$ cat config.mk
export PLATFORM = asap7
export DESIGN_NAME = alu_pipe
export DESIGN_NICKNAME = d
export VERILOG_FILES = /design/src/rtl/alu_pipe.sv
export SDC_FILE = /design/constraint.sdc
export NUM_CORES = 1
export LEC_CHECK = 0
export ABC_CLOCK_PERIOD_IN_PS = 580
export BUFFER_PORTS_ARGS = -buffer_cell BUFx2_ASAP7_75t_R
export CAP_MARGIN = 30
export CELL_PAD_IN_SITES_DETAIL_PLACEMENT = 1
export CELL_PAD_IN_SITES_GLOBAL_PLACEMENT = 1
export CORE_MARGIN = 2
export CORE_UTILIZATION = 48
export CORNER = TC
export CTS_CLUSTER_DIAMETER = 50
export CTS_CLUSTER_SIZE = 20
export DETAILED_ROUTE_END_ITERATION = 6
export PLACE_DENSITY = 0.83
export SYNTH_ARGS = -nofsm -noshare
export SYNTH_HDL_FRONTEND = slang
export SYNTH_SLANG_ARGS = --single-unit
$ cat constraint.sdc
# times in ps, capacitances in fF
create_clock -name clk -period 580 [get_ports clk]
set_input_delay 87 -clock clk [delete_from_list [all_inputs] [get_ports clk]]
set_output_delay 87 -clock clk [all_outputs]
set_load 2 [all_outputs]
$ cat src/rtl/alu_pipe.sv
// Two-stage pipelined ALU (8 ops incl. signed saturation) with zero/neg/carry/ovf flags and a sideband tag.
// Latency 2 cycles, one op/cycle; stalls hold both stages and in_ready drops when both are full and blocked.
module alu_pipe #(
  parameter int WIDTH = 32,
  parameter int TAG_W = 4
) (
  input  logic             clk,
  input  logic             rst_n,
  input  logic             in_valid,
  output logic             in_ready,
  input  logic [2:0]       in_op,
  input  logic [WIDTH-1:0] in_a,
  input  logic [WIDTH-1:0] in_b,
  input  logic [TAG_W-1:0] in_tag,
  output logic             out_valid,
  input  logic             out_ready,
  output logic [WIDTH-1:0] out_res,
  output logic [TAG_W-1:0] out_tag,
  output logic             out_zero,
  output logic             out_neg,
  output logic             out_carry,
  output logic             out_ovf
);

  localparam logic [2:0] OP_ADD  = 3'd0;
  localparam logic [2:0] OP_SUB  = 3'd1;
  localparam logic [2:0] OP_AND  = 3'd2;
  localparam logic [2:0] OP_OR   = 3'd3;
  localparam logic [2:0] OP_XOR  = 3'd4;
  localparam logic [2:0] OP_SLT  = 3'd5;
  localparam logic [2:0] OP_ADDS = 3'd6;
  localparam logic [2:0] OP_SUBS = 3'd7;

  localparam logic [WIDTH-1:0] SAT_MAX = {1'b0, {(WIDTH-1){1'b1}}};
  localparam logic [WIDTH-1:0] SAT_MIN = {1'b1, {(WIDTH-1){1'b0}}};

  logic             s1_v;
  logic [2:0]       s1_op;
  logic [WIDTH-1:0] s1_a;
  logic [WIDTH-1:0] s1_b;
  logic [TAG_W-1:0] s1_tag;

  logic             s2_v;
  logic [WIDTH-1:0] s2_res;
  logic [TAG_W-1:0] s2_tag;
  logic             s2_zero;
  logic             s2_neg;
  logic             s2_carry;
  logic             s2_ovf;

  logic             s2_load;
  logic [WIDTH:0]   sum_w;
  logic [WIDTH:0]   diff_w;
  logic             add_ovf;
  logic             sub_ovf;
  logic [WIDTH-1:0] c_res;
  logic             c_carry;
  logic             c_ovf;

  assign s2_load  = !s2_v || out_ready;
  assign in_ready = !s1_v || s2_load;

  assign out_valid = s2_v;
  assign out_res   = s2_res;
  assign out_tag   = s2_tag;
  assign out_zero  = s2_zero;
  assign out_neg   = s2_neg;
  assign out_carry = s2_carry;
  assign out_ovf   = s2_ovf;

  // Extra MSB gives the unsigned carry-out (add) and borrow (sub).
  assign sum_w  = {1'b0, s1_a} + {1'b0, s1_b};
  assign diff_w = {1'b0, s1_a} - {1'b0, s1_b};

  assign add_ovf = (s1_a[WIDTH-1] == s1_b[WIDTH-1]) && (sum_w[WIDTH-1]  != s1_a[WIDTH-1]);
  assign sub_ovf = (s1_a[WIDTH-1] != s1_b[WIDTH-1]) && (diff_w[WIDTH-1] != s1_a[WIDTH-1]);

  always_comb begin
    c_res   = '0;
    c_carry = 1'b0;
    c_ovf   = 1'b0;
    case (s1_op)
      OP_ADD: begin
        c_res   = sum_w[WIDTH-1:0];
        c_carry = sum_w[WIDTH];
        c_ovf   = add_ovf;
      end
      OP_SUB: begin
        c_res   = diff_w[WIDTH-1:0];
        c_carry = !diff_w[WIDTH];
        c_ovf   = sub_ovf;
      end
      OP_AND: c_res = s1_a & s1_b;
      OP_OR:  c_res = s1_a | s1_b;
      OP_XOR: c_res = s1_a ^ s1_b;
      OP_SLT: c_res = {{(WIDTH-1){1'b0}}, ($signed(s1_a) < $signed(s1_b))};
      // On signed overflow the true result's sign is that of operand a.
      OP_ADDS: begin
        c_res   = add_ovf ? (s1_a[WIDTH-1] ? SAT_MIN : SAT_MAX) : sum_w[WIDTH-1:0];
        c_carry = sum_w[WIDTH];
        c_ovf   = add_ovf;
      end
      OP_SUBS: begin
        c_res   = sub_ovf ? (s1_a[WIDTH-1] ? SAT_MIN : SAT_MAX) : diff_w[WIDTH-1:0];
        c_carry = !diff_w[WIDTH];
        c_ovf   = sub_ovf;
      end
      default: c_res = '0;
    endcase
  end

  // in_ready already implies stage 1 is empty or draining into stage 2 this edge.
  always_ff @(posedge clk or negedge rst_n) begin
    if (!rst_n) begin
      s1_v   <= 1'b0;
      s1_op  <= '0;
      s1_a   <= '0;
      s1_b   <= '0;
      s1_tag <= '0;
    end else if (in_ready) begin
      s1_v <= in_valid;
      if (in_valid) begin
        s1_op  <= in_op;
        s1_a   <= in_a;
        s1_b   <= in_b;
        s1_tag <= in_tag;
      end
    end
  end

  always_ff @(posedge clk or negedge rst_n) begin
    if (!rst_n) begin
      s2_v     <= 1'b0;
      s2_res   <= '0;
      s2_tag   <= '0;
      s2_zero  <= 1'b0;
      s2_neg   <= 1'b0;
      s2_carry <= 1'b0;
      s2_ovf   <= 1'b0;
    end else if (s2_load) begin
      s2_v <= s1_v;
      if (s1_v) begin
        s2_res   <= c_res;
        s2_tag   <= s1_tag;
        s2_zero  <= (c_res == '0);
        s2_neg   <= c_res[WIDTH-1];
        s2_carry <= c_carry;
        s2_ovf   <= c_ovf;
      end
    end
  end

endmodule

==> summary.txt, run 1 <==
Status
  • Status: finished clean

Finish
  • Share of post-route cells with drive strength above 1: around 47%
  • Finished layout cell area: 170 um^2
  • Most frequent cells in the layout: BUFx2 (116), DFFASRHQNx1 (112), TIEHIx1 (112)
  • NumNets Final: approximately 1.5k
  • Antenna Cells: 0
  • Most common cell after layout, fill and taps aside: BUFx2
  • Area growth syn-to-layout: 12.2%

Power
  • Register share of total power: around a quarter
  • Clock power frac: a little over a tenth
  • Leak Pwr: around 120 nW
  • PwrDens: 7240 nW/um^2
  • VDD IR max: just under 2 mV
  • Int Pwr: roughly 0.72 mW
  • Psw: roughly 0.52 mW
  • Comb power frac: about two thirds
  • Switching Share: a little over two fifths

Detailed routing
  • Pre-antenna DRT Iters: 4
  • Drt drc: 0
  • Antenna Violating Nets Remaining: 0
  • Via/cell ratio: around 8
  • DR vias: approximately 12k
  • Total Routed Length: just over 4 mm
  • DRT iter0 DRCs: about 310
  • Drt wl/cell: between 2 and 3 um

Timing
  • Relative slew slack: 30.6%
  • Setup ws final: ~11 ps
  • RSZ-0062 raised after global routing: no
  • Fin. max-slew vios: 0
  • F_max: ~1800 MHz
  • Final cycle utilization of the critical path: between 90% and 100%
  • Setup violators final: 0
  • Worst-Margin Slew: ~220 ps
  • Setup_tns: 0 ps
  • Fin crit period: roughly 570 ps
  • Final Skew: 6.52 ps
  • Final Hold Vio Count: 0

Floorplan
  • DIE AREA: 474 um^2
  • Initial Utilization: between 40% and 50%
  • Core area: ~310 um^2
  • FP Rows: 65
  • I/O pin count: roughly 120
  • Die Y: approximately 22 um
  • Die W: approximately 22 um

Synthesis
  • Mean Syn Cell Area: around 0.13 um^2
  • Library cells used by synthesis: 46
  • Sequential-to-total area share from yosys stat: approximately 28%
  • Synth warn: 1
  • Yosys reg bits: ~110
  • Top_reg_cell synth: DFFASRHQNx1
  • Post-Syn Area: between 150 and 200 um^2
  • Ys async rst share: 100%
  • Syn Inst Count: ~1.2k

Clock tree
  • Clock tree from TritonCTS: done
  • Number of H-tree levels: 3
  • TritonCTS Buffers: 9
  • Clock latency on the worst-skew pair: between 70 and 80 ps
  • Cts repair resizes: 0
  • Clock Tree Buf Depth: 2
  • Root Buffer: BUFx4
  • Hold buffer count at cts: 0
  • Clock transition at path regs: about 34 ps
  • Clk sink count: roughly 110

Place
  • RD Place Congestion: between 0.6 and 0.7
  • Pre-CTS setup slack: approximately 19 ps
  • Port buffer count: around 120
  • Detailed placement HPWL: 3.27 mm
  • Cell area after placement: around 170 um^2

Critical path
  • Crit end category: flip-flop
  • Worst path most repeated cell: OA21x2
  • Critical Path Source Type: flip-flop
  • Crit path required time: approximately 630 ps
  • Crit path kind: flip-flop to flip-flop
  • Crit path DAT: 623 ps
  • CP peak stage delay: 84 ps
  • Worst path slowest cell: DFFASRHQNx1
  • Crit-path max FO: 6
  • Worst-path cell chain: INVx1 > FAx1 > MAJx2 > MAJx2 > OR4x1 > OA211x2 > OA21x2 > OA21x2 > OA31x2 > XNOR2x2 > OA211x2 > OA21x2 > AND5x1 > AO32x2

Global routing
  • Remaining global-route overflow: 0
  • GRT Util Overall: roughly a tenth
  • Vias in the first global route: roughly 11k
  • Pin count of the biggest net entering global routing: about 70
  • Wire length of the first global-routing pass: roughly 6.2 mm

Flow run
  • Max_cap viols: 0

Hold path
  • Hold Path Class: primary input to asynchronous set/reset pin
==> logic make-up (layout without fill, tap and decap cells) <==
family	after synthesis	count (layout)	synth area share, %
AOI/OAI and AO/OA	368	369	27.9
and+or+nand+nor	357	357	21.3
buffers and inverters	191	302	7.64
DFF	112	112	28.0
xor gates and xnor gates	84	84	8.96
adders and majority gates	71	71	6.24
other	1	112	0.0288
==> per-layer routing <==
metal / track usage, % / wire, um / vias to the layer above
M7: 0 / 0 / -
M6: 0 / 2 / 0
M5: 2.36 / 116 / 2
M4: 2.70 / 423 / 89
M3: 19.8 / 1950 / 751
M2: 24.3 / 1630 / 6936
M1: - / - / 4515
==> cell usage after synthesis (3+ instances only) <==
master / n / area share (%)
MAJx2: 69 / 6.0
AOI21x1: 11 / 0.85
OA211x2: 55 / 4.2
BUFx3: 18 / 1.0
OA21x2: 79 / 5.3
AO22x1: 19 / 1.6
AND5x1: 6 / 0.46
NAND3x1: 3 / 0.32
AO221x1: 12 / 1.2
AO21x1: 111 / 6.4
OR3x1: 26 / 1.5
OA22x2: 26 / 2.5
AO32x1: 17 / 1.3
BUFx6f: 4 / 0.38
AO31x2: 4 / 0.62
OA222x2: 12 / 1.4
NAND2x1: 59 / 3.4
DFFASRHQNx1: 112 / 28
INVx1: 99 / 2.9
OR4x1: 13 / 0.87
OAI21x1: 5 / 0.38
NOR2x1: 28 / 1.6
AND2x2: 56 / 3.2
XNOR2x2: 69 / 7.3
AND4x1: 14 / 0.94
BUFx2: 70 / 3.4
AOI221x1: 5 / 0.67
OR2x2: 71 / 4.1
XNOR2x1: 8 / 0.92
XOR2x2: 7 / 0.74
AND3x1: 75 / 4.3
==> state kept, by name, indices dropped and copies added (netlist names) <==
signal	flops
out_carry	1
out_ovf	1
out_res	32
out_tag	4
out_valid	1
out_zero	1
s1_a	32
s1_b	32
s1_op	3
s1_tag	4
s1_v	1
==> path summary, 6_finish.rpt <==
path	startpoint	to	slack, ps	cells past startpoint
setup / recovery	s1_a[1]$_DFFE_PN0P_	out_zero$_DFFE_PN0P_	11	14
hold / removal	rst_n	s1_b[29]$_DFFE_PN0P_	21	1
setup reg to reg	s1_a[1]$_DFFE_PN0P_	out_zero$_DFFE_PN0P_	11	14
hold reg to reg	out_res[12]$_DFFE_PN0P_	out_res[12]$_DFFE_PN0P_	58	1
max in group asynchronous	rst_n	s1_a[9]$_DFFE_PN0P_	434	2
min in group clk	out_ready	out_valid$_DFFE_PN0P_	23	2
==> critical path, delay by kind of cell, from the launching register on <==
| kind | cells | cell delay [ps] |
|---|---|---|
| xor+xnor | 1 | 30 |
| fa+ha+maj | 3 | 107 |
| flops | 1 | 84 |
| simple gates | 2 | 77 |
| buf+inv | 1 | 44 |
| compound gates | 7 | 207 |
==> power by group through the flow <==
stage          sequential, mW  clock [mW]  combinational, mW
2_1_floorplan           0.294           0              0.661
3_3_place_gp            0.309           0              0.785
3_5_place_dp            0.311           0              0.791
4_1_cts                 0.304       0.129              0.793
5_1_grt                 0.307       0.137              0.830
6_report                0.304       0.128              0.800
==> area by class of cell <==
| cell class | instances | area [um^2] |
|---|---|---|
| well taps | 130 | 3.79 |
| fillers | 2306 | 141 |
| inverters | 99 | 4.33 |
| clock buffers | 11 | 1.20 |
| multi-input cells | 881 | 97.7 |
| repair buffers | 187 | 14.9 |
| clock inverters | 5 | 0.962 |
| flip-flops and latches | 112 | 42.5 |
| tie cells | 112 | 4.90 |
==> metrics by stage <==
stage	power, mW	utilization [%]	std cells	hold slack, ps
floorplan	0.955	-	1295	55.2
global placement	1.09	53.9	1517	58.7
CTS	1.23	54.6	1533	19.9
finish	1.23	54.8	1537	20.9
detailed placement	1.10	53.9	1517	59.1
global route	1.27	54.8	1537	17.1
==> what timing repair did <==
item                                   in CTS  in global routing
setup buffers                               0                  3
endpoints found under the hold margin       0                  0
setup endpoints to repair                   0                  1
(Power assumes the default switching activity.)
==> run 2: changes to the inputs <==
Settings changed: CORE_UTILIZATION 48 to 49, CTS_BUF_LIST set to BUFx8_ASAP7_75t_R, PLACE_DENSITY 0.83 to 0.84.
==> run 2 against run 1 <==
Effect of this change:
- wire length increased by 1.0%
- combinational power increased by 1%
- worst hold slack improved by 16 ps
- first-iteration DRC count increased by 2.9%
- maximum frequency decreased by 0.25%
- cell area increased by 0.95%
- flip-flop and latch count unchanged
- sequential share of layout area decreased by 0.24 points
- clock skew about the same
- clock-buffer cell count decreased by 2
- critical path depth unchanged
- register-to-register slack about the same
- critical path type unchanged
- largest power group unchanged
==> summary.txt, run 2 (synthesis gave the netlist of run 1 again) <==
Detailed routing
  • Antenna Violating Nets Remaining: 0
  • DRT iter0 DRCs: around 320
  • Drt drc: 0
  • Pre-antenna DRT Iters: 4
  • Drt wl/cell: ~2.7 um
  • Via/cell ratio: ~8.2
  • Total Routed Length: between 4 and 5 mm
  • DR vias: 12.6k

Status
  • Status: finished clean

Clock tree
  • Root Buffer: BUFx8
  • Clk sink count: 112
  • Number of H-tree levels: 3
  • Clock tree from TritonCTS: done
  • TritonCTS Buffers: 9
  • Clock Tree Buf Depth: 2
  • Hold buffer count at cts: 0
  • Clock transition at path regs: approximately 23 ps
  • Clock latency on the worst-skew pair: a little over 60 ps
  • Cts repair resizes: 0
  • Post-CTS setup buffer count: 0

Power
  • Switching Share: between 40% and 50%
  • Int Pwr: roughly 0.74 mW
  • VDD IR max: 1.90 mV
  • Clock power frac: around an eighth
  • Psw: between 0.5 and 0.6 mW
  • Total power: 1.25 mW
  • Leak Pwr: around 120 nW
  • Register share of total power: between 20% and 30%
  • Comb power frac: between 60 and 70%
  • PwrDens: between 7000 and 8000 nW/um^2

Finish
  • Antenna Cells: 0
  • Multi-input gate area: 97.6 um^2
  • Finished layout cell area: 172 um^2
  • Most common cell after layout, fill and taps aside: BUFx2
  • Register area: about 42 um^2
  • Most frequent cells in the layout: BUFx2 (115), DFFASRHQNx1 (112), TIEHIx1 (112)
  • Share of post-route cells with drive strength above 1: approximately 47%
  • Area growth syn-to-layout: 13.3%
  • Filler cell count: between 2k and 2.5k
  • NumNets Final: 1,489

Timing
  • Final Skew: ~6.5 ps
  • Worst-Margin Slew: just under 200 ps
  • Final Hold Vio Count: 0
  • Fin crit period: between 500 and 600 ps
  • F_max: approximately 1800 MHz
  • Setup ws final: ~9.9 ps
  • Fin. max-slew vios: 0
  • Setup violators final: 0
  • Relative slew slack: around 40%
  • Final cycle utilization of the critical path: 98.3%

Global routing
  • GRT Util Overall: 10.5%
  • Vias in the first global route: between 10k and 15k
  • Wire length of the first global-routing pass: around 6.3 mm
  • Remaining global-route overflow: 0
  • Pin count of the biggest net entering global routing: 67

Place
  • Detailed placement HPWL: around 3.3 mm
  • Pre-CTS setup slack: 15.0 ps
  • Port buffer count: 116
  • RD Place Congestion: between 0.6 and 0.7
  • Cell area after placement: 168 um^2

Flow run
  • Max_cap viols: 0

Critical path
  • Crit end category: flip-flop
  • Crit path DAT: a little over 600 ps
  • Crit path required time: 621 ps
  • Worst-path cell chain: INVx1 > FAx1 > MAJx2 > MAJx2 > OR4x1 > OA211x2 > OA21x2 > OA21x2 > OA31x2 > XNOR2x2 > OA211x2 > OA21x2 > AND5x1 > AO32x2
  • Top delay family on crit path: compound AO/OA/AOI/OAI gates
  • Worst path slowest cell: DFFASRHQNx1
  • Critical Path Source Type: flip-flop
  • CP peak stage delay: 79 ps
  • Worst path most repeated cell: OA21x2
  • Crit-path max FO: 6
  • Bufs and invs on worst path: 1
  • Crit path kind: flip-flop to flip-flop

Floorplan
  • FP Rows: 64
  • Die W: 21.6 um
  • DIE AREA: between 400 and 500 um^2
  • Core area: around 300 um^2
  • I/O pin count: ~120
  • Initial Utilization: between 50% and 60%
  • Die Y: around 22 um

Hold path
  • Hold Path Class: primary input to asynchronous set/reset pin
run 2: worst paths after layout:
check	startpoint	endpoint	slack, ps	cells past startpoint
max reg2reg	s1_a[1]$_DFFE_PN0P_	out_zero$_DFFE_PN0P_	10	14
min reg2reg	out_ovf$_DFFE_PN0P_	out_ovf$_DFFE_PN0P_	58	1
max	s1_a[1]$_DFFE_PN0P_	out_zero$_DFFE_PN0P_	10	14
min	rst_n	s1_b[28]$_DFFE_PN0P_	37	1
max in group asynchronous	rst_n	s1_a[31]$_DFFE_PN0P_	429	2
min in group clk	out_ready	out_valid$_DFFE_PN0P_	39	2
run 2: cell type report:
class / count / share of cell area [%]
Multi-Input combinational cell: 880 / 56.8
Sequential cell: 112 / 24.7
Timing Repair Buffer: 198 / 9.28
Tie cell: 112 / 2.85
Inverter: 99 / 2.52
Tap cell: 128 / 2.17
Clock buffer: 9 / 0.916
Clock inverter: 7 / 0.747
run 2: stage by stage:
step                      instances  hold slack [ps]  setup TNS (ps)  utilization (%)
after CTS                      1531             37.1               0             56.4
final                          1545             36.6               0             56.8
after global routing           1545             36.1           -1.60             56.8
after global placement         1515             58.9               0             55.5
after detailed placement       1515             58.8               0             55.5
after floorplan                1295             55.2               0                -
run 2: power by group through the flow:
stage | clock [mW] | combinational [mW] | sequential (mW)
floorplan | 0 | 0.661 | 0.294
CTS | 0.148 | 0.796 | 0.302
detailed placement | 0 | 0.793 | 0.308
finish | 0.147 | 0.808 | 0.300
global placement | 0 | 0.787 | 0.306
global route | 0.155 | 0.837 | 0.304
run 2: worst register-to-register path: cells and delay by family (launching register included):
family	cells	stage delay, ps
buffers and inverters	1	43
xor gates and xnor gates	1	30
and+or+nand+nor	2	79
adders and majority gates	3	109
DFF	1	79
AOI/OAI and AO/OA	7	211
run 2: layer usage:
metal	GRT usage, %	wire, um
M5	2.17	119
M7	0	0
M2	25.2	1590
M4	3.06	494
M3	20.7	1960
M6	0	3
==> run 3: changes to the inputs <==
Settings changed: ABC_AREA set to 1, PLACE_DENSITY 0.84 to 0.85.
==> run 3 against run 2 <==
Effect of this change:
- largest cell class unchanged
- die area is 15% higher
- combinational power is 20% higher
- highest routed layer is now M5
- flip-flop and latch count stayed put
- area after synthesis is 19% higher
==> summary.txt, run 3 <==
Place
  • Pre-CTS setup slack: approximately 68 ps
  • Port buffer count: about 120
  • Detailed placement HPWL: 4.09 mm
  • Cell area after placement: ~190 um^2
  • RD Place Congestion: 0.632

Critical path
  • Worst-path cell chain: XNOR2x1 > NOR2x1 > INVx1 > NOR2x1 > NAND2x1 > NOR2x1 > OAI21x1 > AOI21x1 > NAND2x2 > NAND2x2 > NOR2x1 > NAND3x1 > NOR2x1 > NAND2x1 > NOR2x1 > NAND3x1 > OAI21x1
  • Worst path slowest cell: DFFASRHQNx1
  • R2R depth: 17
  • Launch point of the worst path: s1_a[28]$_DFFE_PN0P_
  • Worst R2R Setup Slack: 56 ps
  • Crit path DAT: approximately 580 ps
  • Crit path kind: flip-flop to flip-flop
  • CP peak stage delay: ~90 ps
  • Crit end category: flip-flop
  • R2R Path Start: s1_a[28]$_DFFE_PN0P_
  • Worst path most repeated cell: NOR2x1
  • Crit path required time: about 630 ps
  • Crit-path max FO: 12
  • Critical Path Source Type: flip-flop
  • Worst R2R End: out_zero$_DFFE_PN0P_

Power
  • Psw: between 0.7 and 0.8 mW
  • Register share of total power: 22.5%
  • Total power: between 1 and 1.5 mW
  • Leak Pwr: between 100 and 150 nW
  • VDD IR max: approximately 1.9 mV
  • Switching Share: around half
  • Clock power frac: between 10% and 20%
  • Int Pwr: 0.713 mW
  • PwrDens: between 7000 and 8000 nW/um^2
  • Comb power frac: between 60 and 70%

Clock tree
  • Hold buffer count at cts: 0
  • Cts repair resizes: 0
  • Clock transition at path regs: about 22 ps
  • Clk sink count: around 110
  • Clock latency on the worst-skew pair: about 61 ps
  • TritonCTS Buffers: 9
  • Clock tree from TritonCTS: done
  • Root Buffer: BUFx8
  • Number of H-tree levels: 3
  • Clock Tree Buf Depth: 2
  • Post-CTS setup buffer count: 0

Global routing
  • Wire length of the first global-routing pass: ~7.3 mm
  • GRT Util Overall: between 10% and 20%
  • Pin count of the biggest net entering global routing: 100
  • Remaining global-route overflow: 0
  • Vias in the first global route: between 10k and 15k

Timing
  • Fin. max-slew vios: 0
  • Final Hold Vio Count: 0
  • Final cycle utilization of the critical path: 90.3%
  • Fin crit period: approximately 520 ps
  • Setup violators final: 0
  • RSZ-0062 raised after global routing: no
  • Worst-Margin Slew: between 200 and 250 ps
  • F_max: 1910 MHz
  • Setup_tns: 0 ps
  • Relative slew slack: between 20% and 30%
  • Setup ws final: about 56 ps
  • Final Skew: 5.33 ps

Detailed routing
  • Pre-antenna DRT Iters: 4
  • Antenna Violating Nets Remaining: 0
  • Via/cell ratio: about 7.4
  • DR vias: approximately 14k
  • DRT iter0 DRCs: 290
  • Drt wl/cell: 2.56 um
  • Total Routed Length: just under 5 mm
  • Drt drc: 0

Synthesis
  • Top-count cell post-synth: NOR2x1
  • Post-Syn Area: about 180 um^2
  • Area share of the largest cell type after synthesis: between 20% and 30%
  • Yosys top cell by area: DFFASRHQNx1
  • Synth area leaders: DFFASRHQNx1 (23%), NOR2x1 (11%), NAND2x1 (8.6%)
  • Synth top cells by count: NOR2x1 (220), INVx1 (209), NAND2x1 (177), AO21x1 (148), OAI21x1 (116)
  • Yosys reg bits: 112
  • Library cells used by synthesis: 36
  • Mean Syn Cell Area: ~0.12 um^2
  • Ys async rst share: 100%
  • Synth warn: 1
  • Sequential-to-total area share from yosys stat: 23.5%
  • Syn Inst Count: approximately 1.6k
  • Top_reg_cell synth: DFFASRHQNx1

Finish
  • Finished layout cell area: between 150 and 200 um^2
  • Antenna Cells: 0
  • Most frequent cells in the layout: NOR2x1 (220), INVx1 (209), NAND2x1 (177)
  • Filler cell count: 2,813
  • Layout Utilization: a little over half
  • Share of post-route cells with drive strength above 1: between 20 and 25%
  • Multi-input gate area: 122 um^2
  • Register area: 42.5 um^2
  • Area growth syn-to-layout: 8.56%
  • NumNets Final: roughly 1.8k
  • Most common cell after layout, fill and taps aside: NOR2x1

Floorplan
  • Initial Utilization: 50.0%
  • Die W: ~23 um
  • Die Y: around 23 um
  • I/O pin count: ~120
  • Core area: ~360 um^2
  • DIE AREA: 539 um^2
  • FP Rows: 70

Flow run
  • Max_cap viols: 0

Hold path
  • Hold Path Class: primary input to asynchronous set/reset pin

Status
  • Status: finished clean
==> run 3: changes by cell type in the layout (fill, tap and decap cells not counted), sizes merged, moves of 37 or more <==
cell and change:
NOR2 +201, NAND2 +134, INV +118, OAI21 +111
AOI21 +95, OR2 -71, MAJ -67, XOR2 +67
BUF -65, OA211 -53, XNOR2 -49, AO21 +37
==> run 3: worst max-delay path, delay by kind of cell, from the launching register on <==
| kind | cells | cell delay (ps) |
|---|---|---|
| xor+xnor | 1 | 47 |
| compound gates | 3 | 60 |
| buf+inv | 1 | 18 |
| flops | 1 | 90 |
| simple gates | 12 | 294 |
==> run 3: worst max-delay path by stage <==
stage	to	slack, ps
2_1_floorplan	out_zero$_DFFE_PN0P_	113
3_3_place_gp	out_zero$_DFFE_PN0P_	80
3_5_place_dp	out_zero$_DFFE_PN0P_	68
4_1_cts	out_zero$_DFFE_PN0P_	61
5_1_grt	out_zero$_DFFE_PN0P_	32
6_report	out_zero$_DFFE_PN0P_	56
==> run 3: cells by family after synthesis <==
| kind of cell | synth area share [%] |
|---|---|
| other cells | 0.0242 |
| xor+xnor | 9.07 |
| buf+inv | 8.81 |
| compound gates | 27.8 |
| simple gates | 30.4 |
| flops | 23.5 |
| fa+ha+maj | 0.371 |
==> run 3: area by class of cell <==
| class | count | area share [%] |
|---|---|---|
| Multi-Input combinational cell | 1155 | 62.3 |
| Sequential cell | 112 | 21.6 |
| Timing Repair Buffer | 133 | 5.16 |
| Inverter | 216 | 4.92 |
| Tie cell | 112 | 2.50 |
| Tap cell | 140 | 2.08 |
| Clock buffer | 9 | 0.802 |
| Clock inverter | 7 | 0.557 |
==> run 3: per-stage QoR <==
stage	cells	hold WS [ps]
final	1884	33.1
after global routing	1884	32.4
after CTS	1884	33.2
after detailed placement	1868	57.2
after global placement	1868	56.7
after floorplan	1666	54.8
==> run 3: metal layers <==
metal / global-route usage [%] / wire length [um] / vias to the layer above
M4: 3.26 / 535 / 86
M2: 26.5 / 1930 / 7860
M5: 1.69 / 95 / 0
M6: 0 / 0 / 0
M7: 0 / 0 / -
M3: 20.9 / 2270 / 819
M1: - / - / 5270
==> run 3: power by group through the flow <==
stage          registers, mW  clock network, mW  logic (mW)
2_1_floorplan          0.304                  0       0.832
3_3_place_gp           0.327                  0       0.953
3_5_place_dp           0.329                  0       0.963
4_1_cts                0.323              0.149       0.964
5_1_grt                0.327              0.155        1.01
6_report               0.322              0.146       0.968
